The PDK used here is IHP SG13G2 with a modified .lib file: the timing, capacitance and power values were changed, while the .lef, .gds and wire RC files are unchanged. All results below are for the modified .lib, and differ from what the original PDK gives.

`src/rtl/cu_pkg.sv`:
```
// Shared definitions for the hardwired control sequencer: opcodes, state encoding,
// opcode classes and the fixed bit map of the ctrl strobe bundle.
package cu_pkg;

    localparam logic [4:0] OP_RALU_LAST = 5'h08;
    localparam logic [4:0] OP_IMM_FIRST = 5'h09;
    localparam logic [4:0] OP_IMM_LAST  = 5'h0B;
    localparam logic [4:0] OP_LD        = 5'h0C;
    localparam logic [4:0] OP_LDI       = 5'h0D;
    localparam logic [4:0] OP_ST        = 5'h0E;
    localparam logic [4:0] OP_MUL       = 5'h0F;
    localparam logic [4:0] OP_DIV       = 5'h10;
    localparam logic [4:0] OP_NEG       = 5'h11;
    localparam logic [4:0] OP_NOT       = 5'h12;
    localparam logic [4:0] OP_BR        = 5'h13;
    localparam logic [4:0] OP_JR        = 5'h14;
    localparam logic [4:0] OP_JAL       = 5'h15;
    localparam logic [4:0] OP_IN        = 5'h16;
    localparam logic [4:0] OP_OUT       = 5'h17;
    localparam logic [4:0] OP_MFHI      = 5'h18;
    localparam logic [4:0] OP_MFLO      = 5'h19;
    localparam logic [4:0] OP_NOP       = 5'h1A;
    localparam logic [4:0] OP_HALT      = 5'h1B;

    typedef enum logic [3:0] {
        ST_RESET, ST_FETCH0, ST_FETCH1, ST_FETCH2,
        ST_T3, ST_T4, ST_T5, ST_T6, ST_T7, ST_STEP_WAIT, ST_HALT
    } state_t;

    localparam int CLS_RALU = 0,  CLS_IMM = 1,  CLS_LD = 2,    CLS_LDI = 3,  CLS_ST = 4;
    localparam int CLS_MULDIV = 5, CLS_NEGNOT = 6, CLS_BR = 7, CLS_JR = 8, CLS_JAL = 9;
    localparam int CLS_IN = 10,  CLS_OUT = 11, CLS_MFHI = 12, CLS_MFLO = 13, CLS_NOP = 14;
    localparam int CLS_HALT = 15, CLS_ILLEGAL = 16, CLS_N = 17;

    localparam int B_PCOUT = 0,  B_ZLOWOUT = 1, B_ZHIGHOUT = 2, B_MDROUT = 3, B_HIOUT = 4;
    localparam int B_LOOUT = 5,  B_INPORTOUT = 6, B_COUT = 7, B_R_OUT = 8, B_BAOUT = 9;
    localparam int B_MARIN = 10, B_MDRIN = 11, B_IRIN = 12, B_YIN = 13, B_PCIN = 14;
    localparam int B_ZHIIN = 15, B_ZLOIN = 16, B_HIIN = 17, B_LOIN = 18, B_R_IN = 19;
    localparam int B_CONIN = 20, B_READ = 21, B_RAM_WR = 22, B_EN_OUTPORT = 23, B_GRA = 24;
    localparam int B_GRB = 25,   B_GRC = 26, B_INCPC = 27, B_BRANCH_FLAG = 28;
    localparam int N_STROBES = 29;

    function automatic logic [N_STROBES-1:0] sb(input int idx);
        sb = {{(N_STROBES-1){1'b0}}, 1'b1} << idx;
    endfunction

    // Execute-step ordinal: T3 is step 1, T7 is step 5; 0 outside execute.
    function automatic logic [2:0] exec_index(input state_t s);
        case (s)
            ST_T3:   exec_index = 3'd1;
            ST_T4:   exec_index = 3'd2;
            ST_T5:   exec_index = 3'd3;
            ST_T6:   exec_index = 3'd4;
            ST_T7:   exec_index = 3'd5;
            default: exec_index = 3'd0;
        endcase
    endfunction

    function automatic state_t next_exec(input state_t s);
        case (s)
            ST_T3:   next_exec = ST_T4;
            ST_T4:   next_exec = ST_T5;
            ST_T5:   next_exec = ST_T6;
            ST_T6:   next_exec = ST_T7;
            default: next_exec = ST_FETCH0;
        endcase
    endfunction

endpackage

```
`src/rtl/cu_if.sv`:
```
// Control-unit <-> datapath bundle: IR/CONFF/stop/step in, strobes and status out.
interface cu_if #(parameter int CTRL_W = 32);
    logic [31:0]       ir;
    logic              con_ff;
    logic              stop;
    logic              step;
    logic [CTRL_W-1:0] ctrl;
    logic              run;
    logic              illegal;

    modport master (input ir, con_ff, stop, step, output ctrl, run, illegal);
    modport slave  (output ir, con_ff, stop, step, input ctrl, run, illegal);
endinterface

```
`src/rtl/cu_op_decode.sv`:
```
// Opcode to one-hot instruction class plus number of execute steps (combinational).
module cu_op_decode
    import cu_pkg::*;
(
    input  logic [4:0]       opcode,
    output logic [CLS_N-1:0] cls,
    output logic [2:0]       n_steps
);

    always_comb begin
        cls     = '0;
        n_steps = 3'd0;
        case (opcode) inside
            [5'h00:OP_RALU_LAST]:       begin cls[CLS_RALU]    = 1'b1; n_steps = 3'd3; end
            [OP_IMM_FIRST:OP_IMM_LAST]: begin cls[CLS_IMM]     = 1'b1; n_steps = 3'd3; end
            OP_LD:                      begin cls[CLS_LD]      = 1'b1; n_steps = 3'd5; end
            OP_LDI:                     begin cls[CLS_LDI]     = 1'b1; n_steps = 3'd3; end
            OP_ST:                      begin cls[CLS_ST]      = 1'b1; n_steps = 3'd5; end
            OP_MUL, OP_DIV:             begin cls[CLS_MULDIV]  = 1'b1; n_steps = 3'd4; end
            OP_NEG, OP_NOT:             begin cls[CLS_NEGNOT]  = 1'b1; n_steps = 3'd2; end
            OP_BR:                      begin cls[CLS_BR]      = 1'b1; n_steps = 3'd4; end
            OP_JR:                      begin cls[CLS_JR]      = 1'b1; n_steps = 3'd1; end
            OP_JAL:                     begin cls[CLS_JAL]     = 1'b1; n_steps = 3'd2; end
            OP_IN:                      begin cls[CLS_IN]      = 1'b1; n_steps = 3'd1; end
            OP_OUT:                     begin cls[CLS_OUT]     = 1'b1; n_steps = 3'd1; end
            OP_MFHI:                    begin cls[CLS_MFHI]    = 1'b1; n_steps = 3'd1; end
            OP_MFLO:                    begin cls[CLS_MFLO]    = 1'b1; n_steps = 3'd1; end
            OP_NOP:                     cls[CLS_NOP]     = 1'b1;
            OP_HALT:                    cls[CLS_HALT]    = 1'b1;
            default:                    cls[CLS_ILLEGAL] = 1'b1;
        endcase
    end

endmodule

```
`src/rtl/cpu_control_unit.sv`:
```
// Hardwired fetch/execute sequencer driving the datapath strobe bundle.
// Optional CU_SINGLE_STEP_EN: park in STEP_WAIT after every instruction until step.
module cpu_control_unit
    import cu_pkg::*;
#(
    parameter int MEM_LAT = 1,
    parameter int CTRL_W  = 32
) (
    input logic  clk,
    input logic  clr,
    cu_if.master bus
);

`ifdef CU_SINGLE_STEP_EN
    localparam state_t INSTR_DONE = ST_STEP_WAIT;
`else
    localparam state_t INSTR_DONE = ST_FETCH0;
`endif

    state_t                 state_reg, state_next;
    logic [2:0]             wait_reg, wait_next;
    logic                   illegal_reg, illegal_next;
    logic [CLS_N-1:0]       cls;
    logic [2:0]             n_steps;
    logic [N_STROBES-1:0]   strobes;
    logic                   unused_bits;

    cu_op_decode u_op_decode (
        .opcode  (bus.ir[31:27]),
        .cls     (cls),
        .n_steps (n_steps)
    );

    always_ff @(posedge clk) begin
        if (clr) begin
            state_reg   <= ST_RESET;
            wait_reg    <= 3'd0;
            illegal_reg <= 1'b0;
        end else begin
            state_reg   <= state_next;
            wait_reg    <= wait_next;
            illegal_reg <= illegal_next;
        end
    end

    // The IR is only loaded at the end of FETCH2, so the opcode is first seen in T3;
    // zero-step opcodes (nop/halt/illegal) therefore spend T3 with no strobes.
    always_comb begin
        state_next   = state_reg;
        wait_next    = wait_reg;
        illegal_next = illegal_reg;
        case (state_reg)
            ST_RESET:  state_next = ST_FETCH0;
            ST_FETCH0: begin
                state_next = ST_FETCH1;
                wait_next  = 3'(MEM_LAT);
            end
            ST_FETCH1: begin
                if (wait_reg == 3'd0) state_next = ST_FETCH2;
                else                  wait_next  = wait_reg - 3'd1;
            end
            ST_FETCH2: state_next = ST_T3;
            ST_T3, ST_T4, ST_T5, ST_T6, ST_T7: begin
                if (state_reg == ST_T6 && cls[CLS_LD] && wait_reg != 3'd0) begin
                    wait_next = wait_reg - 3'd1;
                end else if (exec_index(state_reg) >= n_steps) begin
                    if (cls[CLS_ILLEGAL]) begin
                        illegal_next = 1'b1;
                        state_next   = ST_HALT;
                    end else if (cls[CLS_HALT] || bus.stop) begin
                        state_next = ST_HALT;
                    end else begin
                        state_next = INSTR_DONE;
                    end
                end else begin
                    state_next = next_exec(state_reg);
                    if (state_reg == ST_T5 && cls[CLS_LD]) wait_next = 3'(MEM_LAT);
                end
            end
`ifdef CU_SINGLE_STEP_EN
            ST_STEP_WAIT: begin
                if (bus.stop)      state_next = ST_HALT;
                else if (bus.step) state_next = ST_FETCH0;
            end
`endif
            ST_HALT: ;
            default: state_next = ST_RESET;
        endcase
    end

    always_comb begin
        strobes = '0;
        case (state_reg)
            ST_FETCH0: strobes = sb(B_PCOUT) | sb(B_MARIN) | sb(B_INCPC) | sb(B_ZLOIN);
            ST_FETCH1: strobes = sb(B_ZLOWOUT) | sb(B_PCIN) | sb(B_READ) | sb(B_MDRIN);
            ST_FETCH2: strobes = sb(B_MDROUT) | sb(B_IRIN);
            ST_T3: case (1'b1)
                cls[CLS_RALU], cls[CLS_IMM]:       strobes = sb(B_GRB) | sb(B_R_OUT) | sb(B_YIN);
                cls[CLS_LD], cls[CLS_LDI], cls[CLS_ST]:
                                                   strobes = sb(B_GRB) | sb(B_BAOUT) | sb(B_YIN);
                cls[CLS_MULDIV]:                   strobes = sb(B_GRA) | sb(B_R_OUT) | sb(B_YIN);
                cls[CLS_NEGNOT]:                   strobes = sb(B_GRB) | sb(B_R_OUT) | sb(B_ZLOIN);
                cls[CLS_BR]:                       strobes = sb(B_GRA) | sb(B_R_OUT) | sb(B_CONIN);
                cls[CLS_JR]:                       strobes = sb(B_GRA) | sb(B_R_OUT) | sb(B_PCIN);
                cls[CLS_JAL]:                      strobes = sb(B_PCOUT) | sb(B_GRB) | sb(B_R_IN);
                cls[CLS_IN]:                       strobes = sb(B_INPORTOUT) | sb(B_GRA) | sb(B_R_IN);
                cls[CLS_OUT]:                      strobes = sb(B_GRA) | sb(B_R_OUT) | sb(B_EN_OUTPORT);
                cls[CLS_MFHI]:                     strobes = sb(B_HIOUT) | sb(B_GRA) | sb(B_R_IN);
                cls[CLS_MFLO]:                     strobes = sb(B_LOOUT) | sb(B_GRA) | sb(B_R_IN);
                default: ;
            endcase
            ST_T4: case (1'b1)
                cls[CLS_RALU]:                     strobes = sb(B_GRC) | sb(B_R_OUT) | sb(B_ZLOIN);
                cls[CLS_IMM], cls[CLS_LD], cls[CLS_LDI], cls[CLS_ST]:
                                                   strobes = sb(B_COUT) | sb(B_ZLOIN);
                cls[CLS_MULDIV]:  strobes = sb(B_GRB) | sb(B_R_OUT) | sb(B_ZHIIN) | sb(B_ZLOIN);
                cls[CLS_NEGNOT]:                   strobes = sb(B_ZLOWOUT) | sb(B_GRA) | sb(B_R_IN);
                cls[CLS_BR]:                       strobes = sb(B_PCOUT) | sb(B_YIN);
                cls[CLS_JAL]:                      strobes = sb(B_GRA) | sb(B_R_OUT) | sb(B_PCIN);
                default: ;
            endcase
            ST_T5: case (1'b1)
                cls[CLS_RALU], cls[CLS_IMM], cls[CLS_LDI]:
                                                   strobes = sb(B_ZLOWOUT) | sb(B_GRA) | sb(B_R_IN);
                cls[CLS_LD], cls[CLS_ST]:          strobes = sb(B_ZLOWOUT) | sb(B_MARIN);
                cls[CLS_MULDIV]:                   strobes = sb(B_ZLOWOUT) | sb(B_LOIN);
                cls[CLS_BR]:                       strobes = sb(B_COUT) | sb(B_BRANCH_FLAG) | sb(B_ZLOIN);
                default: ;
            endcase
            ST_T6: case (1'b1)
                cls[CLS_LD]:                       strobes = sb(B_READ) | sb(B_MDRIN);
                cls[CLS_ST]:                       strobes = sb(B_GRA) | sb(B_R_OUT) | sb(B_MDRIN);
                cls[CLS_MULDIV]:                   strobes = sb(B_ZHIGHOUT) | sb(B_HIIN);
                cls[CLS_BR]:      strobes = sb(B_ZLOWOUT) | (bus.con_ff ? sb(B_PCIN) : '0);
                default: ;
            endcase
            ST_T7: case (1'b1)
                cls[CLS_LD]:                       strobes = sb(B_MDROUT) | sb(B_GRA) | sb(B_R_IN);
                cls[CLS_ST]:                       strobes = sb(B_RAM_WR);
                default: ;
            endcase
            default: ;
        endcase
    end

    assign bus.ctrl[N_STROBES-1:0] = strobes;

    genvar gi;
    generate
        for (gi = N_STROBES; gi < CTRL_W; gi++) begin : g_spare_ctrl
            assign bus.ctrl[gi] = 1'b0;
        end
    endgenerate

    assign bus.run     = (state_reg != ST_RESET) && (state_reg != ST_HALT);
    assign bus.illegal = illegal_reg;

`ifdef CU_SINGLE_STEP_EN
    assign unused_bits = ^{bus.ir[26:0], cls[CLS_NOP]};
`else
    assign unused_bits = ^{bus.ir[26:0], cls[CLS_NOP], bus.step};
`endif

endmodule

```
`src/flat_wrapper.sv`:
```
// flat-port wrapper written by rule: the top's interface ports become plain ports
module cpu_control_unit_flat import cu_pkg::*;
#(
    parameter int MEM_LAT = 1,
    parameter int CTRL_W  = 32
)
  (clk, clr, bus_ir, bus_con_ff, bus_stop, bus_step, bus_ctrl, bus_run, bus_illegal);
  cu_if #(.CTRL_W(CTRL_W)) bus_i ();
  input logic clk;
  input logic clr;
  input wire logic [$bits(bus_i.ir)-1:0] bus_ir;
  input wire logic [$bits(bus_i.con_ff)-1:0] bus_con_ff;
  input wire logic [$bits(bus_i.stop)-1:0] bus_stop;
  input wire logic [$bits(bus_i.step)-1:0] bus_step;
  output wire logic [$bits(bus_i.ctrl)-1:0] bus_ctrl;
  output wire logic [$bits(bus_i.run)-1:0] bus_run;
  output wire logic [$bits(bus_i.illegal)-1:0] bus_illegal;
  assign bus_i.ir = bus_ir;
  assign bus_i.con_ff = bus_con_ff;
  assign bus_i.stop = bus_stop;
  assign bus_i.step = bus_step;
  assign bus_ctrl = bus_i.ctrl;
  assign bus_run = bus_i.run;
  assign bus_illegal = bus_i.illegal;
  cpu_control_unit #(.MEM_LAT(MEM_LAT), .CTRL_W(CTRL_W)) u_core (.clk(clk), .clr(clr), .bus(bus_i));
endmodule
```
`config.mk`:
```
export PLATFORM = ihp-sg13g2
export DESIGN_NAME = cpu_control_unit_flat
export DESIGN_NICKNAME = d
export VERILOG_FILES = /design/src/rtl/cu_pkg.sv /design/src/rtl/cu_if.sv /design/src/rtl/cu_op_decode.sv /design/src/rtl/cpu_control_unit.sv /design/src/flat_wrapper.sv
export SDC_FILE = /design/constraint.sdc
export NUM_CORES = 1
export LEC_CHECK = 0
export BUFFER_PORTS_ARGS = -buffer_cell sg13g2_buf_4
export CAP_MARGIN = 20
export CORE_MARGIN = 22
export CORE_UTILIZATION = 40
export CTS_BUF_LIST = sg13g2_buf_2 sg13g2_buf_4 sg13g2_buf_8
export DETAILED_ROUTE_END_ITERATION = 12
export GPL_TIMING_DRIVEN = 0
export HOLD_SLACK_MARGIN = 0.08
export LIB_FILES = /design/modified/sg13g2_stdcell_typ_1p20V_25C.lib
export PLACE_DENSITY = 0.68
export SYNTH_ARGS = -nofsm -noshare
export SYNTH_HDL_FRONTEND = slang
export SYNTH_SLANG_ARGS = --single-unit
```
`constraint.sdc`:
```
create_clock -name clk -period 1.9 [get_ports clk]
set_clock_uncertainty 0.2 [all_clocks]
set_input_delay 0.475 -clock clk [delete_from_list [all_inputs] [get_ports clk]]
set_output_delay 0.475 -clock clk [all_outputs]
set_load 0.02 [all_outputs]
```
`ihp-sg13g2_excerpts/config.mk`:
```
# Excerpt of ihp-sg13g2/config.mk
# A value set with ?= is a default, which the design's own settings replace.
export DONT_USE_CELLS += \
sg13g2_lgcp_1 \
sg13g2_sighold \
sg13g2_slgcp_1 \
sg13g2_dfrbp_2
export CORE_MARGIN ?= 17.5
export PLACE_DENSITY ?= 0.65
export MIN_ROUTING_LAYER    ?= Metal2
export MAX_ROUTING_LAYER    ?= Metal5
```
`ihp-sg13g2_excerpts/tech.lef`:
```
# Excerpt of ihp-sg13g2/lef/sg13g2_tech.lef
LAYER Metal2
  TYPE ROUTING ;
  DIRECTION VERTICAL ;
  PITCH 0.48 ;
  WIDTH 0.20 ;
END Metal2
LAYER Metal3
  TYPE ROUTING ;
  DIRECTION HORIZONTAL ;
  PITCH 0.42 ;
  WIDTH 0.20 ;
END Metal3
LAYER Metal4
  TYPE ROUTING ;
  DIRECTION VERTICAL ;
  PITCH 0.48 ;
  WIDTH 0.20 ;
END Metal4
LAYER Metal5
  TYPE ROUTING ;
  DIRECTION HORIZONTAL ;
  PITCH 0.42 ;
  WIDTH 0.20 ;
END Metal5
# Excerpt of ihp-sg13g2/lef/sg13g2_stdcell.lef
SITE CoreSite
  CLASS CORE ;
  SIZE 0.48 BY 3.78 ;
END CoreSite
```
`ihp-sg13g2_excerpts/setRC.tcl`:
```
# Excerpt of ihp-sg13g2/setRC.tcl
# Resistance in kohm and capacitance in pF, per um of wire. Final timing uses extracted values instead.
set_layer_rc -layer Metal2 -resistance 2.53519E-03 -capacitance 1.69121E-04
set_layer_rc -layer Metal3 -resistance 1.54329E-03 -capacitance 1.82832E-04
set_layer_rc -layer Metal4 -resistance 6.31424E-04 -capacitance 1.66454E-04
set_layer_rc -layer Metal5 -resistance 6.84051E-04 -capacitance 8.57431E-05
set_wire_rc -signal -resistance 2.07259E-03 -capacitance 1.73072E-04
set_wire_rc -clock -resistance 2.48603E-03 -capacitance 1.44812E-04
```
`ihp-sg13g2_excerpts/modified/cells.lib`:
```
/* modified .lib: these are not the original PDK's values */
/* An excerpt, not the whole library; the values are the modified ones that the flow read. It holds,
   for a selection of cell families, the type with the most total area after synthesis (run 1). Some
   cells of the worst setup path after layout (run 1) are included. Some of that path's arcs have
   their delay table, with only the index points near the path's slews and loads. The other tables
   are samples, cut to their first index points. Everything else is left out. */
/* /design/modified/sg13g2_stdcell_typ_1p20V_25C.lib (modified) */
library (sg13g2_stdcell_typ_1p20V_25C) {
  delay_model : table_lookup;
  capacitive_load_unit (1,pf);
  leakage_power_unit : "1pW";
  time_unit : "1ns";
  voltage_unit : "1V";
  input_threshold_pct_fall : 50;
  input_threshold_pct_rise : 50;
  nom_voltage : 1.2;
  output_threshold_pct_fall : 50;
  output_threshold_pct_rise : 50;
  slew_lower_threshold_pct_fall : 20;
  slew_lower_threshold_pct_rise : 20;
  slew_upper_threshold_pct_fall : 80;
  slew_upper_threshold_pct_rise : 80;
  power_lut_template (POWER_7x7ds1) {
    variable_1 : input_transition_time;
    variable_2 : total_output_net_capacitance;
  }
  lu_table_template (TIMING_DELAY_7x7ds1) {
    variable_1 : input_net_transition;
    variable_2 : total_output_net_capacitance;
  }
  power_lut_template (passive_POWER_7x1ds1) {
    variable_1 : input_transition_time;
  }
  cell (sg13g2_a21oi_1) {
    area : 9.072;
    cell_leakage_power : 73.2653;
    pin (Y) {
      direction : "output";
      function : "!((A1*A2)+B1)";
      timing () {
        related_pin : "A1";
        timing_sense : negative_unate;
        timing_type : combinational;
        cell_rise (TIMING_DELAY_7x7ds1) {
          index_1 ("0.0186, 0.0966");
          index_2 ("0.001, 0.0234, 0.039");
          values ( \
            "0.0520703, 0.19836, 0.298297", \
            "0.0806391, 0.23439, 0.334797" \
          );
        }
      }
    }
    pin (A1) {
      direction : "input";
      capacitance : 0.00364684;
    }
    pin (A2) {
      direction : "input";
      capacitance : 0.00368988;
    }
    pin (B1) {
      direction : "input";
      capacitance : 0.00348273;
    }
  }
  cell (sg13g2_and2_1) {
    area : 9.072;
    cell_leakage_power : 96.327;
    pin (X) {
      direction : "output";
      function : "(A*B)";
      timing () {
        related_pin : "A";
        timing_sense : positive_unate;
        timing_type : combinational;
        cell_rise (TIMING_DELAY_7x7ds1) {
          index_1 ("0.0186, 0.0966, 0.174");
          index_2 ("0.001, 0.0234, 0.039");
          values ( \
            "0.0483972, 0.0986099, 0.130513", \
            "0.0718957, 0.122819, 0.154667", \
            "0.087316, 0.138842, 0.170855" \
          );
        }
      }
    }
    pin (A) {
      direction : "input";
      capacitance : 0.0032799;
    }
    pin (B) {
      direction : "input";
      capacitance : 0.00327159;
    }
  }
  cell (sg13g2_buf_1) {
    area : 7.2576;
    cell_leakage_power : 80.5314;
    pin (X) {
      direction : "output";
      function : "A";
    }
    pin (A) {
      direction : "input";
      capacitance : 0.00321401;
    }
  }
  cell (sg13g2_buf_4) {
    area : 14.5152;
    pin (X) {
      direction : "output";
      function : "A";
      timing () {
        related_pin : "A";
        timing_sense : positive_unate;
        timing_type : combinational;
        cell_rise (TIMING_DELAY_7x7ds1) {
          index_1 ("0.0186, 0.0966");
          index_2 ("0.001, 0.0936");
          values ( \
            "0.0736972, 0.152331", \
            "0.117064, 0.196928" \
          );
        }
      }
    }
    pin (A) {
      direction : "input";
      capacitance : 0.00525705;
    }
  }
  cell (sg13g2_buf_8) {
    area : 23.5872;
    pin (X) {
      direction : "output";
      function : "A";
      timing () {
        related_pin : "A";
        timing_sense : positive_unate;
        timing_type : combinational;
        cell_rise (TIMING_DELAY_7x7ds1) {
          index_1 ("0.0966, 0.174");
          index_2 ("0.001, 0.1872");
          values ( \
            "0.0974256, 0.174403", \
            "0.123007, 0.202026" \
          );
        }
        cell_fall (TIMING_DELAY_7x7ds1) {
          index_1 ("0.0186, 0.0966");
          index_2 ("0.001, 0.1872, 0.312");
          values ( \
            "0.0655624, 0.133727, 0.170874", \
            "0.104206, 0.173629, 0.210838" \
          );
        }
      }
    }
    pin (A) {
      direction : "input";
      capacitance : 0.0121634;
    }
  }
  cell (sg13g2_dfrbpq_1) {
    area : 48.9888;
    cell_leakage_power : 393.097;
    pin (Q) {
      direction : "output";
      function : "IQ";
    }
    pin (CLK) {
      direction : "input";
      capacitance : 0.00387755;
      internal_power () {
        rise_power (passive_POWER_7x1ds1) {
          index_1 ("0.0186, 0.0966, 0.174");
          values ( \
            "0.00938978, 0.00906142, 0.00908386" \
          );
        }
      }
    }
    pin (D) {
      direction : "input";
      capacitance : 0.00198747;
    }
    pin (RESET_B) {
      direction : "input";
      capacitance : 0.00712132;
    }
    ff (IQ,IQN) {
      clear : "RESET_B'";
      clocked_on : "CLK";
      next_state : "D";
    }
  }
  cell (sg13g2_dfrbpq_2) {
    area : 50.8032;
    pin (Q) {
      direction : "output";
      function : "IQ";
      timing () {
        related_pin : "CLK";
        timing_sense : non_unate;
        timing_type : rising_edge;
        cell_fall (TIMING_DELAY_7x7ds1) {
          index_1 ("0.0186, 0.0966, 0.174");
          index_2 ("0.001, 0.0468");
          values ( \
            "0.178472, 0.245211", \
            "0.218679, 0.285341", \
            "0.245766, 0.312423" \
          );
        }
      }
    }
    pin (CLK) {
      direction : "input";
      capacitance : 0.00389068;
    }
    pin (D) {
      direction : "input";
      capacitance : 0.00199259;
    }
    pin (RESET_B) {
      direction : "input";
      capacitance : 0.00718301;
    }
    ff (IQ,IQN) {
      clear : "RESET_B'";
      clocked_on : "CLK";
      next_state : "D";
    }
  }
  cell (sg13g2_inv_1) {
    area : 5.4432;
    cell_leakage_power : 32.7617;
    pin (Y) {
      direction : "output";
      function : "!(A)";
      timing () {
        related_pin : "A";
        timing_sense : negative_unate;
        timing_type : combinational;
        cell_rise (TIMING_DELAY_7x7ds1) {
          index_1 ("0.0186, 0.0966, 0.174");
          index_2 ("0.001, 0.0234, 0.039");
          values ( \
            "0.0230325, 0.0950845, 0.143513", \
            "0.0446134, 0.142664, 0.193023", \
            "0.0553944, 0.180354, 0.236585" \
          );
        }
      }
    }
    pin (A) {
      direction : "input";
      capacitance : 0.00344094;
    }
  }
  cell (sg13g2_mux2_1) {
    area : 18.144;
    cell_leakage_power : 150.267;
    pin (X) {
      direction : "output";
      function : "(!S*A0)+(S*A1)";
      timing () {
        related_pin : "A0";
        timing_sense : positive_unate;
        timing_type : combinational;
        cell_rise (TIMING_DELAY_7x7ds1) {
          index_1 ("0.0186, 0.0966, 0.174");
          index_2 ("0.001, 0.0234");
          values ( \
            "0.06221, 0.117818", \
            "0.0901744, 0.146045", \
            "0.109204, 0.165778" \
          );
        }
      }
    }
    pin (A0) {
      direction : "input";
      capacitance : 0.00400399;
    }
    pin (A1) {
      direction : "input";
      capacitance : 0.00415384;
    }
    pin (S) {
      direction : "input";
      capacitance : 0.00727245;
    }
  }
  cell (sg13g2_nand2_1) {
    area : 7.2576;
    cell_leakage_power : 45.4975;
    pin (Y) {
      direction : "output";
      function : "!(A*B)";
    }
    pin (A) {
      direction : "input";
      capacitance : 0.00380943;
    }
    pin (B) {
      direction : "input";
      capacitance : 0.00393112;
    }
  }
  cell (sg13g2_nand2b_1) {
    area : 9.072;
    pin (Y) {
      direction : "output";
      function : "!(!A_N*B)";
      timing () {
        related_pin : "A_N";
        timing_sense : positive_unate;
        timing_type : combinational;
        cell_fall (TIMING_DELAY_7x7ds1) {
          index_1 ("0.0186, 0.0966");
          index_2 ("0.001, 0.0234, 0.039");
          values ( \
            "0.0507467, 0.128536, 0.18044", \
            "0.0768351, 0.155104, 0.207133" \
          );
        }
      }
    }
    pin (A_N) {
      direction : "input";
      capacitance : 0.00295968;
    }
    pin (B) {
      direction : "input";
      capacitance : 0.00399349;
    }
  }
  cell (sg13g2_nand4_1) {
    area : 10.8864;
    pin (Y) {
      direction : "output";
      function : "!(A*B*C*D)";
      timing () {
        related_pin : "A";
        timing_sense : negative_unate;
        timing_type : combinational;
        cell_fall (TIMING_DELAY_7x7ds1) {
          index_1 ("0.0186, 0.0966");
          index_2 ("0.001, 0.0234");
          values ( \
            "0.0462852, 0.19133", \
            "0.0674599, 0.218296" \
          );
        }
      }
    }
    pin (A) {
      direction : "input";
      capacitance : 0.00378976;
    }
    pin (B) {
      direction : "input";
      capacitance : 0.00397365;
    }
    pin (C) {
      direction : "input";
      capacitance : 0.00399837;
    }
    pin (D) {
      direction : "input";
      capacitance : 0.00395913;
    }
  }
  cell (sg13g2_nor2_1) {
    area : 7.2576;
    cell_leakage_power : 83.7527;
    pin (Y) {
      direction : "output";
      function : "!(A+B)";
      internal_power () {
        related_pin : "B";
        rise_power (POWER_7x7ds1) {
          index_1 ("0.0186, 0.0966");
          index_2 ("0.001, 0.0234");
          values ( \
            "0.00264085, 0.00313479", \
            "0.00254223, 0.00283533" \
          );
        }
      }
    }
    pin (A) {
      direction : "input";
      capacitance : 0.0031319;
    }
    pin (B) {
      direction : "input";
      capacitance : 0.00300663;
    }
  }
  cell (sg13g2_nor2_2) {
    area : 10.8864;
    pin (Y) {
      direction : "output";
      function : "!(A+B)";
      timing () {
        related_pin : "A";
        timing_sense : negative_unate;
        timing_type : combinational;
        cell_rise (TIMING_DELAY_7x7ds1) {
          index_1 ("0.0186, 0.0966, 0.174");
          index_2 ("0.001, 0.0234, 0.039, 0.0648");
          values ( \
            "0.0390007, 0.105141, 0.150044, 0.223979", \
            "0.0621008, 0.135529, 0.18122, 0.255573", \
            "0.0738445, 0.159123, 0.207479, 0.283312" \
          );
        }
      }
    }
    pin (A) {
      direction : "input";
      capacitance : 0.00597742;
    }
    pin (B) {
      direction : "input";
      capacitance : 0.00577245;
    }
  }
  cell (sg13g2_o21ai_1) {
    area : 9.072;
    cell_leakage_power : 83.5824;
    pin (Y) {
      direction : "output";
      function : "!((A1+A2)*B1)";
      timing () {
        related_pin : "A1";
        timing_sense : negative_unate;
        timing_type : combinational;
        cell_rise (TIMING_DELAY_7x7ds1) {
          index_1 ("0.0186, 0.0966, 0.174");
          index_2 ("0.001, 0.0234, 0.039");
          values ( \
            "0.046789, 0.156539, 0.231689", \
            "0.0667438, 0.179222, 0.25457", \
            "0.0797188, 0.198635, 0.274259" \
          );
        }
      }
      internal_power () {
        related_pin : "B1";
        rise_power (POWER_7x7ds1) {
          index_1 ("0.0186, 0.0966");
          index_2 ("0.001, 0.0234, 0.039");
          values ( \
            "0.00236481, 0.00308194, 0.00307129", \
            "0.00215065, 0.00275236, 0.00280677" \
          );
        }
      }
    }
    pin (A1) {
      direction : "input";
      capacitance : 0.00310183;
    }
    pin (A2) {
      direction : "input";
      capacitance : 0.00307335;
    }
    pin (B1) {
      direction : "input";
      capacitance : 0.00295286;
    }
  }
  cell (sg13g2_or2_1) {
    area : 9.072;
    cell_leakage_power : 99.9586;
    pin (X) {
      direction : "output";
      function : "(A+B)";
      timing () {
        related_pin : "A";
        timing_sense : positive_unate;
        timing_type : combinational;
        cell_rise (TIMING_DELAY_7x7ds1) {
          index_1 ("0.0186, 0.0966");
          index_2 ("0.001, 0.0234, 0.039");
          values ( \
            "0.0411477, 0.0893089, 0.121015", \
            "0.0682772, 0.11682, 0.148565" \
          );
        }
      }
    }
    pin (A) {
      direction : "input";
      capacitance : 0.00237;
    }
    pin (B) {
      direction : "input";
      capacitance : 0.00220524;
    }
  }
  cell (sg13g2_tiehi) {
    area : 7.2576;
    cell_leakage_power : 48.1949;
    pin (L_HI) {
      direction : "output";
      function : "1";
    }
  }
  cell (sg13g2_xor2_1) {
    area : 14.5152;
    cell_leakage_power : 197.754;
    pin (X) {
      direction : "output";
      function : "(A^B)";
      timing () {
        related_pin : "A";
        timing_sense : non_unate;
        timing_type : combinational;
        cell_rise (TIMING_DELAY_7x7ds1) {
          index_1 ("0.0186, 0.0966, 0.174");
          index_2 ("0.001, 0.0234, 0.039");
          values ( \
            "0.062837, 0.204014, 0.300705", \
            "0.0934534, 0.239431, 0.336437", \
            "0.11219, 0.269244, 0.367062" \
          );
        }
      }
    }
    pin (A) {
      direction : "input";
      capacitance : 0.00574527;
    }
    pin (B) {
      direction : "input";
      capacitance : 0.00513561;
    }
  }
}
```
The following results are with the modified .lib, not the original.
## After elaboration in Yosys (flattened, before gate mapping)

Cells that the tools add are included.

- $add $sub $neg: 1
- Muxes and demuxes: 195
- Bitwise operators: 2
- $mul: 0
- Reductions and logical operators: 23
- Divide/modulo/power cells: 0
- Eq/ne operators: 31
- Shifts and indexed selects: 0
- $lt $le $gt $ge: 5

Operator list:

| operator | count |
|---|---|
| $mux W29 | 24 |
| $pmux W29 S8 | 1 |
| $mux W1 | 138 |
| $eq A5 B5 Y1 const B | 12 |
| $mux W3 | 19 |
| $mux W25 | 2 |
| $pmux W4 S6 | 1 |
| $mux W23 | 1 |
| $eq A5 B4 Y1 const B | 4 |
| $mux W4 | 5 |
| $eq A4 B3 Y1 const B | 4 |
| $pmux W4 S4 | 1 |
| $mux W15 | 1 |
| $pmux W3 S5 | 1 |
| $le A5 B4 Y1 const B | 2 |
| $pmux W3 S3 | 1 |
| $eq A4 B2 Y1 const B | 2 |
| $eq A4 B4 Y1 const B | 2 |
| $reduce_and A4 Y1 | 2 |
| $reduce_or A2 Y1 | 4 |
| $logic_and A1 B1 Y1 | 6 |
| $reduce_bool A3 Y1 | 2 |
| $reduce_or A3 Y1 | 2 |
| $ge A5 B1 Y1 const B | 1 |
| other kinds (17) | 19 |

- Register bits after elaboration: 8
- Input port bits: 37
- Memories kept: 0
- Bits in writable memories: 0
- Word-level logic and storage cells: 260
- Bits in latches: 0
- ROM bits: 0

## Longest topological paths before layout

Gate-level depths: netlist (run 1).

- Word-level depth: 27
- Depth in mapped cells: 7
- Depth with buffers taken out: 6

## Cells and area by module

From an unflattened synthesis (run 1), not the netlist that was laid out.

- Cell total of the unflattened synthesis: 251
- Area total of the unflattened synthesis: 2578.2 µm²

By module, submodules not included:

| module | times used | seq. area each (µm²) | area an instance (µm²) | cells each |
|---|---|---|---|---|
| cpu_control_unit | 1 | 391.9 | 2162.7 | 203 |
| cu_op_decode | 1 | 0.0 | 415.5 | 48 |

## Least setup slack after synthesis (run 1)

OpenSTA, ideal clock, no wires.

- Path type: input to output
- Start: in bus_ir[27]
- End: out bus_ctrl[17]
- Path buffers: 2
- Cell stages on the path: 7
- Required time: 1225 ps
- Slack: -122 ps
- Arrival: 1347 ps
- Cell sequence: buf_1 -> inv_1 -> nand3_1 -> nor2_1 -> a21oi_1 -> nor2_1 -> buf_1

- Cells in the longest elaborated chain, start to end: 25

RTL lines:

| item | RTL line | RTL |
|---|---|---|
| start, declared | flat_wrapper.sv:11 | `input wire logic [$bits(bus_i.ir)-1:0] bus_ir;` |
| $eq A5 B5 Y1 (no source line) | - |  |
| $mux W1 (13 in series) | cu_op_decode.sv:13 | `case (opcode) inside` |
| $mux W29 (10 in series) | cpu_control_unit.sv:97 | `ST_T3: case (1'b1)` |
| $pmux W29 S8 (*) | cpu_control_unit.sv:93 | `case (state_reg)` |
| end, declared | flat_wrapper.sv:15 | `output wire logic [$bits(bus_i.ctrl)-1:0] bus_ctrl;` |

Every way passes the cells marked *; elsewhere a longest branch is shown, timed or not.

## Worst setup path after layout (run 1)

- Start: reg u_core.state_reg[1]
- End: out bus_ctrl[14]

- Cells in the longest elaborated chain, start to end: 2

RTL lines:

| item | RTL line | RTL |
|---|---|---|
| start, declared | cpu_control_unit.sv:20 | `state_t state_reg, state_next;` |
| start signal, assigned | cpu_control_unit.sv:40 | `state_reg <= state_next;` |
| $eq A4 B4 Y1, or another cell as far along | cpu_control_unit.sv:93 |  |
| $pmux W29 S8 (*) | cpu_control_unit.sv:93 |  |

Marks and branches as above.

## Use of the excerpt's cells after synthesis (run 1)

Instances and area:

| library cell | count | total area (µm²) |
|---|---|---|
| dfrbpq_1 | 8 | 391.9 |
| nor2_1 | 27 | 196.0 |
| o21ai_1 | 20 | 181.4 |
| nand2_1 | 19 | 137.9 |
| a21oi_1 | 15 | 136.1 |
| nand2b_1 | 11 | 99.8 |
| buf_1 | 13 | 94.3 |
| and2_1 | 9 | 81.6 |
| or2_1 | 8 | 72.6 |
| inv_1 | 12 | 65.3 |
| nand4_1 | 6 | 65.3 |
| mux2_1 | 2 | 36.3 |
| xor2_1 | 1 | 14.5 |
| tiehi | 1 | 7.3 |
| other types (18) | 65 | 731.0 |
| all cells | 217 | 2311.3 |

## Slew, load and delay along the final worst setup path (run 1)

Extracted parasitics: loads include the wires, and delays are computed at the effective capacitance, not at the whole load.

- Path type: register to output
- Clock arrival at the launching flip-flop: 0.1811 ns

Arcs:

| library cell | pins | edges | input wire delay (ns) | input transition (ns) | load (pF) | cell delay (ns) |
|---|---|---|---|---|---|---|
| dfrbpq_2 | CLK -> Q | rise -> fall | 0.0000 | 0.0448 | 0.0203 | 0.2199 |
| buf_8 | A -> X | fall -> fall | 0.0004 | 0.0469 | 0.0180 | 0.0858 |
| buf_8 | A -> X | fall -> fall | 0.0001 | 0.0240 | 0.0468 | 0.0847 |
| nand2b_1 | A_N -> Y | fall -> fall | 0.0007 | 0.0332 | 0.0204 | 0.1227 |
| nor2_2 | A -> Y | fall -> rise | 0.0005 | 0.1027 | 0.0298 | 0.1560 |
| buf_8 | A -> X | rise -> rise | 0.0005 | 0.1393 | 0.0471 | 0.1303 |
| nand4_1 | A -> Y | rise -> fall | 0.0007 | 0.0418 | 0.0171 | 0.1578 |
| nand4_1 | D -> Y | fall -> rise | 0.0003 | 0.1752 | 0.0103 | 0.1025 |
| buf_4 | A -> X | rise -> rise | 0.0002 | 0.0738 | 0.0224 | 0.1227 |

- Arrival: 1.3672 ns
- Required time: 1.2250 ns
- Slack: -0.1422 ns

The following results are with the modified .lib, not the original.
==> results.sh, run 1 <==
export IMPL_status="finished with violations"
export IMPL_violations="setup timing"
export IMPL_io_buffers=39
export IMPL_critPathLaunchType="flip-flop"
export IMPL_drc=0
export IMPL_fin_crit_sh=1.07
export IMPL_avgRoutedWirePerCell_um=28.2
export IMPL_grt_use_total=0.0750
export IMPL_syn_area_sq_um=2310
export IMPL_crit_type="reg2out"
export IMPL_die_w_um=120
export IMPL_p_leak_nw=103
export IMPL_grt_pass1_vias=1906
export IMPL_die_h_um=120
export IMPL_layout_commonest_cell="buf_1"
export IMPL_path_cells="buf_8 -> buf_8 -> nand2b_1 -> nor2_2 -> buf_8 -> nand4_1 -> nand4_1 -> buf_4"
export IMPL_drt_iter0_markers=390
export IMPL_slowest_delay_ns=0.22
export IMPL_clock_latency_ns=0.18
export IMPL_gp_congestion=0.489
export IMPL_setup_violations=24
export IMPL_power_density_nw_per_um2=232
export IMPL_hp_start="u_core.wait_reg[1]"
export IMPL_rsz0062_at_grt="true"
export IMPL_drv_cap=0
export IMPL_r2r_slack_ns=-0.08
export IMPL_drtPass1Iterations=4
export IMPL_vias_per_cell=6.73
export IMPL_fmax_ghz=0.490
export IMPL_holdCritPathClass="reg2reg"
export IMPL_grt_max_degree=9
export IMPL_cts_reportedPaths_clkPinSlew_ns=0.04
export IMPL_drv_fanout=0
export IMPL_syn_area_per_cell_sq_um=10.7
export IMPL_maxSlewViolCount=0
export IMPL_yosysWarnings=1
export IMPL_drive_above_1_share=0.350
export IMPL_dp_hpwl_um=5510
export IMPL_grt_pass1_wl_um=12200
export IMPL_end_kind="primary output"
export IMPL_worst_slew_pin_transition_ns=0.403
export IMPL_final_nets=370
export IMPL_routed_via_count=2229
export IMPL_cts_tree="built"
export IMPL_cp_common_cell="buf_8"
export IMPL_post_route_min_period_ns=2.04
export IMPL_n_antenna_cell=0
export IMPL_cts_hold_buf=0
export IMPL_core_area_sq_um=5450
export IMPL_grt_ovfl_total=0
export IMPL_place_area_sq_um=3050
export IMPL_wl_um=9320
export IMPL_crit_arrival_ns=1.37
export IMPL_fin_area_sq_um=4080
export IMPL_layout_common_cells="buf_1 (46), buf_4 (36), buf_8 (20), o21ai_1 (20), nor2_1 (17)"
export IMPL_h_tree_depth=1
export IMPL_core_rowCount=19
export IMPL_synth_seq_cells=8
export IMPL_critical_path_top_delay_family="simple AND/OR/NAND/NOR gates"
export IMPL_ys_seq_area_frac=0.170
export IMPL_startpoint="u_core.state_reg[1]"
export IMPL_die_area_sq_um=14400
export IMPL_antenna_found_initial=0
export IMPL_setup_slack_ns=-0.142
export IMPL_slowest_stage="dfrbpq_2"
export IMPL_path_buf_inv=4
export IMPL_peakVddDrop_v=0.00243
export IMPL_clock_path_buffers=2
export IMPL_synthCells=217
export IMPL_r2r_start="u_core.state_reg[2]"
export IMPL_place_ws_ns=-0.417
export IMPL_finalHoldViolCount=0
export IMPL_cts_root_buffer="buf_4"
export IMPL_cts_sinks=8
export IMPL_cp_max_fo=8
export IMPL_tapCellCount=0
export IMPL_ys_types=32
export IMPL_relSlewSlack=0.839
export IMPL_start_util=0.424
export IMPL_syn_to_final_growth_pct=76.6
export IMPL_ant_nets=0
export IMPL_largest_reg_flops=4
export IMPL_ioPinCount=71
export IMPL_worstPathRequired_ns=1.22
export IMPL_cts_made_buffers=3
## power breakdown
group,switching (mW),internal [mW]
Sequential,0.0162,0.220
Combinational,0.347,0.271
Clock,0.0509,0.0435
Total,0.414,0.535
## worst min-delay path, stage by stage (launching register included)
cell and delay, ns:
dfrbpq_1 0.20, o21ai_1 0.04, a21oi_1 0.06
## final timing paths
| check | endpoint | depth (start not counted) |
|---|---|---|
| max | bus_ctrl[14] | 8 |
| min | u_core.wait_reg[1] | 2 |
| max reg2reg | u_core.state_reg[0] | 8 |
| min reg2reg | u_core.wait_reg[1] | 2 |
## per-layer routing
metal	GRT usage	vias up	wire length, um
Metal4	0.00403	11	1430
Metal2	0.198	1002	4270
Metal3	0.110	233	3540
Metal5	0	-	77
Metal1	-	983	-
## timing repair
action	in CTS	in global routing
endpoints found under the setup margin	29	31
resized for setup	81	28
setup buffers	32	23
pin swaps	17	21
## synth_stat cells, drive strengths merged
| master | instances | share of area |
|---|---|---|
| nor2 | 27 | 0.085 |
| a21o | 3 | 0.017 |
| nand2 | 19 | 0.060 |
| nor2b | 9 | 0.037 |
| nor3 | 8 | 0.031 |
| a221oi | 5 | 0.031 |
| and2 | 9 | 0.035 |
| tielo | 1 | 0.0031 |
| nor4 | 6 | 0.033 |
| a22oi | 6 | 0.028 |
| inv | 12 | 0.028 |
| dfrbpq | 8 | 0.17 |
| and3 | 3 | 0.016 |
| and4 | 1 | 0.0063 |
| or4 | 2 | 0.013 |
| buf | 13 | 0.041 |
| tiehi | 1 | 0.0031 |
| nand4 | 6 | 0.028 |
| nand2b | 11 | 0.043 |
| nand3b | 4 | 0.022 |
| a21oi | 15 | 0.059 |
| mux2 | 3 | 0.024 |
| or2 | 12 | 0.050 |
| nand3 | 10 | 0.039 |
| o21ai | 20 | 0.079 |
| xor2 | 1 | 0.0063 |
| or3 | 2 | 0.011 |
## through the flow
stage / total power, mW / setup TNS [ns] / util / hold slack [ns] / std cells
CTS: 0.862 / -1.06 / 0.709 / 0.124 / 311
finish: 0.949 / -1.83 / 0.750 / 0.128 / 331
detailed placement: 0.671 / -7.10 / 0.560 / 0.111 / 277
global route: 0.986 / -2.83 / 0.750 / 0.145 / 331
floorplan: 0.517 / 0 / - / 0.0915 / 226
global placement: 0.663 / -4.00 / 0.544 / 0.114 / 265
## area by class of cell
class                           count  area [sq um]
Buffer                             12           230
Clock buffer                        3          43.5
Fill cell                         232          1360
Inverter                           12          81.6
Multi-Input combinational cell    182          1870
Sequential cell                     8           399
Tie cell                           11          79.8
Timing Repair Buffer              103          1380
## cells by family after synthesis
group,count (synthesis),share of synthesized area
AND/OR/NAND/NOR,129,0.510
AO/OA/AOI/OAI,49,0.214
buffers and inverters,25,0.0691
flip-flops,8,0.170
multiplexers,3,0.0243
other,2,0.00628
XOR/XNOR,1,0.00628
No activity file was read; power rests on OpenSTA's default activity.
==> run 2, diff against run 1 <==
--- a/config.mk
+++ b/config.mk
@@ -9,11 +9,11 @@
 export CAP_MARGIN = 20
 export CORE_MARGIN = 22
 export CORE_UTILIZATION = 40
-export CTS_BUF_LIST = sg13g2_buf_2 sg13g2_buf_4 sg13g2_buf_8
 export DETAILED_ROUTE_END_ITERATION = 12
 export GPL_TIMING_DRIVEN = 0
 export HOLD_SLACK_MARGIN = 0.08
 export LIB_FILES = /design/modified/sg13g2_stdcell_typ_1p20V_25C.lib
+export MAX_ROUTING_LAYER = Metal4
 export PLACE_DENSITY = 0.68
 export SYNTH_ARGS = -nofsm -noshare
 export SYNTH_HDL_FRONTEND = slang
The following results are with the modified .lib, not the original.
==> results.sh, run 2 (synthesis gave the netlist of run 1 again) <==
export IMPL_grt_use_metal4=0.00403
export IMPL_drtPass1Iterations=4
export IMPL_fin_crit_sh=1.07
export IMPL_worst_slew_pin_transition_ns=0.391
export IMPL_core_rowCount=19
export IMPL_place_area_sq_um=3050
export IMPL_wl_um=9350
export IMPL_gp_congestion=0.602
export IMPL_cts_made_buffers=3
export IMPL_grt_use_total=0.105
export IMPL_h_tree_depth=1
export IMPL_largest_reg_flops=4
export IMPL_drive_above_1_share=0.349
export IMPL_cts_reportedPaths_clkPinSlew_ns=0.04
export IMPL_cts_hold_buf=0
export IMPL_drc=0
export IMPL_clock_path_buffers=2
export IMPL_antenna_found_initial=0
export IMPL_drv_cap=0
export IMPL_status="finished with violations"
export IMPL_grt_pass1_wl_um=12300
export IMPL_crit_arrival_ns=1.36
export IMPL_die_area_sq_um=14400
export IMPL_cts_sinks=8
export IMPL_setup_violations=24
export IMPL_finalHoldViolCount=0
export IMPL_avgRoutedWirePerCell_um=28.2
export IMPL_worstPathRequired_ns=1.22
export IMPL_holdWs_ns=0.127
export IMPL_grt_ovfl_total=0
export IMPL_peakVddDrop_v=0.00498
export IMPL_rsz0062_at_grt="true"
export IMPL_core_area_sq_um=5450
export IMPL_setup_slack_ns=-0.139
export IMPL_vias_per_cell=6.71
export IMPL_die_w_um=120
export IMPL_fin_area_sq_um=4120
export IMPL_routed_via_count=2229
export IMPL_io_buffers=39
export IMPL_final_nets=371
export IMPL_drv_fanout=0
export IMPL_drt_iter0_markers=253
export IMPL_grt_max_degree=9
export IMPL_grt_pass1_vias=1916
export IMPL_grtUsagemetal2=0.199
export IMPL_place_ws_ns=-0.417
export IMPL_crit_type="in2out"
export IMPL_tapCellCount=0
export IMPL_n_fill_cell=234
export IMPL_grt_use_metal3=0.110
export IMPL_syn_to_final_growth_pct=78.3
export IMPL_cts_tree="built"
export IMPL_violations="setup timing"
export IMPL_layout_commonest_cell="buf_1"
export IMPL_maxSlewViolCount=0
export IMPL_layout_common_cells="buf_1 (48), buf_4 (31), buf_8 (24)"
export IMPL_fmax_ghz=0.490
export IMPL_end_kind="primary output"
export IMPL_die_h_um=120
export IMPL_cp_max_fo=6
export IMPL_critPathLaunchType="primary input"
export IMPL_post_route_min_period_ns=2.04
export IMPL_dp_cells=277
export IMPL_stdcell_count=332
export IMPL_start_util=0.424
export IMPL_clock_latency_ns=0.18
export IMPL_ioPinCount=71
export IMPL_dp_hpwl_um=5510
export IMPL_relSlewSlack=0.844
export IMPL_ant_nets=0
export IMPL_power_density_nw_per_um2=230
export IMPL_cts_root_buffer="buf_4"
export IMPL_p_leak_nw=101
export IMPL_n_antenna_cell=0
export IMPL_holdCritPathClass="reg2reg"
export IMPL_busiest_layer="Metal2"
## run 2: final cells by class
type,count,area (sq um),share of cell area
inverters,12,83.5,0.0203
multi-input cells,182,1870,0.453
plain buffers,12,240,0.0581
tie cells,11,79.8,0.0194
clock buffers,3,43.5,0.0106
repair buffers,104,1410,0.342
flip-flops and latches,8,399,0.0969
## run 2: where the power goes
| part | internal [mW] | switching [mW] |
|---|---|---|
| logic | 0.272 | 0.347 |
| clock network | 0.0435 | 0.0506 |
| registers | 0.220 | 0.0163 |
## run 2: metal layers
metal   up-vias  part of all wire  wire [um]
Metal3      227              0.39       3610
Metal4        0              0.16       1460
Metal5        -                 0          0
Metal2     1017              0.46       4280
Metal1      985                 -          -
## run 2: metrics by stage
step	power, mW	TNS, ns	util
2_1_floorplan	0.517	0	-
3_5_place_dp	0.671	-7.10	0.560
4_1_cts	0.862	-1.06	0.709
5_1_grt	0.987	-2.50	0.756
3_3_place_gp	0.663	-4.00	0.544
6_report	0.949	-1.48	0.756
## run 2: worst max-delay path: stages
cell	delay (ns)
buf_8	0.06
xor2_1	0.20
buf_1	0.15
a22oi_1	0.09
nand2b_1	0.09
nand3_1	0.06
nand3_1	0.11
buf_4	0.12
## run 2: worst paths after layout
path	start	to	slack, ns	depth (start not counted)
worst min register to register	u_core.wait_reg[1]	u_core.wait_reg[1]	0.13	2
worst max-delay path	bus_ir[28]	bus_ctrl[8]	-0.14	8
worst min-delay path	u_core.wait_reg[1]	u_core.wait_reg[1]	0.13	2
worst max register to register	u_core.state_reg[2]	u_core.state_reg[0]	-0.02	8
## run 2: repair_timing
| item | 4_1_cts | 5_1_grt |
|---|---|---|
| setup buffers | 32 | 24 |
| pin swaps | 17 | 22 |
| gates resized for setup | 81 | 32 |
| endpoints found under the setup margin | 29 | 31 |
==> run 3, diff against run 2 <==
--- a/config.mk
+++ b/config.mk
@@ -15,6 +15,7 @@
 export LIB_FILES = /design/modified/sg13g2_stdcell_typ_1p20V_25C.lib
 export MAX_ROUTING_LAYER = Metal4
 export PLACE_DENSITY = 0.68
+export SETUP_SLACK_MARGIN = 0.05
 export SYNTH_ARGS = -nofsm -noshare
 export SYNTH_HDL_FRONTEND = slang
 export SYNTH_SLANG_ARGS = --single-unit
The following results are with the modified .lib, not the original.
==> results.sh, run 3 (synthesis gave the netlist of run 1 again) <==
export IMPL_fin_crit_sh=1.05
export IMPL_crit_type="in2out"
export IMPL_crit_arrival_ns=1.31
export IMPL_drtPass1Iterations=4
export IMPL_path_cells="buf_16 -> buf_16 -> inv_8 -> nand3_1 -> o21ai_1 -> buf_1 -> nand2_1 -> nand3_1 -> buf_4"
export IMPL_grt_max_degree=9
export IMPL_drv_cap=0
export IMPL_syn_to_final_growth_pct=74.2
export IMPL_drive_above_1_share=0.340
export IMPL_sw_frac_of_total=0.425
export IMPL_maxSlewViolCount=0
export IMPL_ant_nets=0
export IMPL_startpoint="bus_ir[27]"
export IMPL_fin_area_sq_um=4030
export IMPL_fmax_ghz=0.503
export IMPL_n_antenna_cell=0
export IMPL_post_route_min_period_ns=1.99
export IMPL_relSlewSlack=0.857
export IMPL_largest_reg_flops=4
export IMPL_final_nets=360
export IMPL_core_rowCount=19
export IMPL_wl_um=8200
export IMPL_setup_slack_ns=-0.0898
export IMPL_grt_pass1_vias=1872
export IMPL_layout_commonest_cell="buf_1"
export IMPL_tapCellCount=0
export IMPL_register_area_sq_um=397
export IMPL_clock_path_buffers=2
export IMPL_finalHoldViolCount=0
export IMPL_r2r_slack_ns=0.04
export IMPL_stdcell_count=321
export IMPL_holdCritPathClass="reg2reg"
export IMPL_p_leak_nw=102
export IMPL_drt_iter0_markers=188
export IMPL_ioPinCount=71
export IMPL_die_area_sq_um=14400
export IMPL_violations="setup timing"
export IMPL_metal4_length_um=793
export IMPL_wirelength_metal2_um=3960
export IMPL_dp_hpwl_um=5560
export IMPL_slowest_stage="nand3_1"
export IMPL_power_density_nw_per_um2=230
export IMPL_pwr_share_seq=0.250
export IMPL_io_buffers=39
export IMPL_grt_ovfl_total=0
export IMPL_cts_sinks=8
export IMPL_r2r_end="u_core.state_reg[0]"
export IMPL_setup_violations=20
export IMPL_fin_util=0.739
export IMPL_worstPathRequired_ns=1.22
export IMPL_power_switching_uw=394
export IMPL_core_area_sq_um=5450
export IMPL_end_kind="primary output"
export IMPL_clockPowerShare=0.101
export IMPL_die_w_um=120
export IMPL_vias_per_cell=6.31
export IMPL_crit_end="bus_ctrl[16]"
export IMPL_peakVddDrop_v=0.00573
export IMPL_r2r_cells=8
export IMPL_cts_tree="built"
export IMPL_dp_cells=277
export IMPL_layout_common_cells="buf_1 (40), buf_4 (32), buf_8 (21)"
export IMPL_cp_max_fo=5
export IMPL_gp_congestion=0.620
export IMPL_multi_input_area_sq_um=1860
export IMPL_n_fill_cell=258
export IMPL_r2r_start="u_core.state_reg[3]"
export IMPL_avgRoutedWirePerCell_um=25.5
export IMPL_status="finished with violations"
export IMPL_die_h_um=120
export IMPL_slowest_delay_ns=0.18
export IMPL_p_int_uw=533
export IMPL_rsz0062_at_grt="true"
export IMPL_cts_hold_buf=0
export IMPL_routed_via_count=2026
export IMPL_critical_path_top_delay_family="buffers and inverters"
export IMPL_grt_use_total=0.104
export IMPL_clock_latency_ns=0.18
export IMPL_antenna_found_initial=0
export IMPL_power_uw=927
export IMPL_holdWs_ns=0.128
export IMPL_drv_fanout=0
export IMPL_cts_made_buffers=3
export IMPL_start_util=0.424
export IMPL_cts_root_buffer="buf_4"
export IMPL_h_tree_depth=1
export IMPL_cp_depth=9
export IMPL_critPathLaunchType="primary input"
export IMPL_combPwrFrac=0.649
export IMPL_setup_tns_ns=-0.737
export IMPL_grt_pass1_wl_um=12300
export IMPL_drc=0
export IMPL_wl_metal3_um=3450
export IMPL_place_ws_ns=-0.370
export IMPL_place_area_sq_um=3060
export IMPL_path_buf_inv=5
export IMPL_cts_reportedPaths_clkPinSlew_ns=0.04
export IMPL_worst_slew_pin_transition_ns=0.357
-- run 3: changes by cell type in the layout (fill, tap and decap cells not counted), sizes merged --
cell,delta
buf,-11
-- run 3: power by group through the flow --
stage | clock network (mW) | registers (mW) | logic [mW]
6_report | 0.0941 | 0.231 | 0.602
5_1_grt | 0.102 | 0.233 | 0.637
4_1_cts | 0.0961 | 0.233 | 0.556
3_5_place_dp | 0 | 0.230 | 0.440
3_3_place_gp | 0 | 0.233 | 0.430
2_1_floorplan | 0 | 0.230 | 0.288
-- run 3: timing repair --
item / in CTS / in global routing
pin swaps: 21 / 29
setup buffers: 27 / 19
gates resized for setup: 81 / 17
setup endpoints to repair: 30 / 32
-- run 3: tightest hold or removal path, stage by stage (launching register included) --
cell and delay [ns]:
dfrbpq_1 0.20, o21ai_1 0.03, a21oi_1 0.06
-- run 3: routing by layer --
metal | global-route usage | vias up | share of wire
Metal5 | - | - | 0
Metal1 | - | 962 | -
Metal4 | 0.00403 | 0 | 0.097
Metal3 | 0.113 | 153 | 0.42
Metal2 | 0.194 | 911 | 0.48
-- run 3: worst min-delay path by stage --
stage / start / to / slack (ns) / depth (start not counted)
global route: u_core.wait_reg[1] / u_core.wait_reg[1] / 0.15 / 2
global placement: u_core.wait_reg[1] / u_core.wait_reg[1] / 0.11 / 2
finish: u_core.wait_reg[1] / u_core.wait_reg[1] / 0.13 / 2
detailed placement: u_core.wait_reg[1] / u_core.wait_reg[1] / 0.11 / 2
floorplan: u_core.wait_reg[1] / u_core.wait_reg[1] / 0.09 / 2
CTS: u_core.wait_reg[1] / u_core.wait_reg[1] / 0.13 / 2
-- run 3: layout make-up --
type                    instances  share of cell area
repair buffers                 93               0.337
clock buffers                   3              0.0108
inverters                      12              0.0207
flip-flops and latches          8              0.0987
multi-input cells             182               0.462
tie cells                      11              0.0198
plain buffers                  12              0.0509
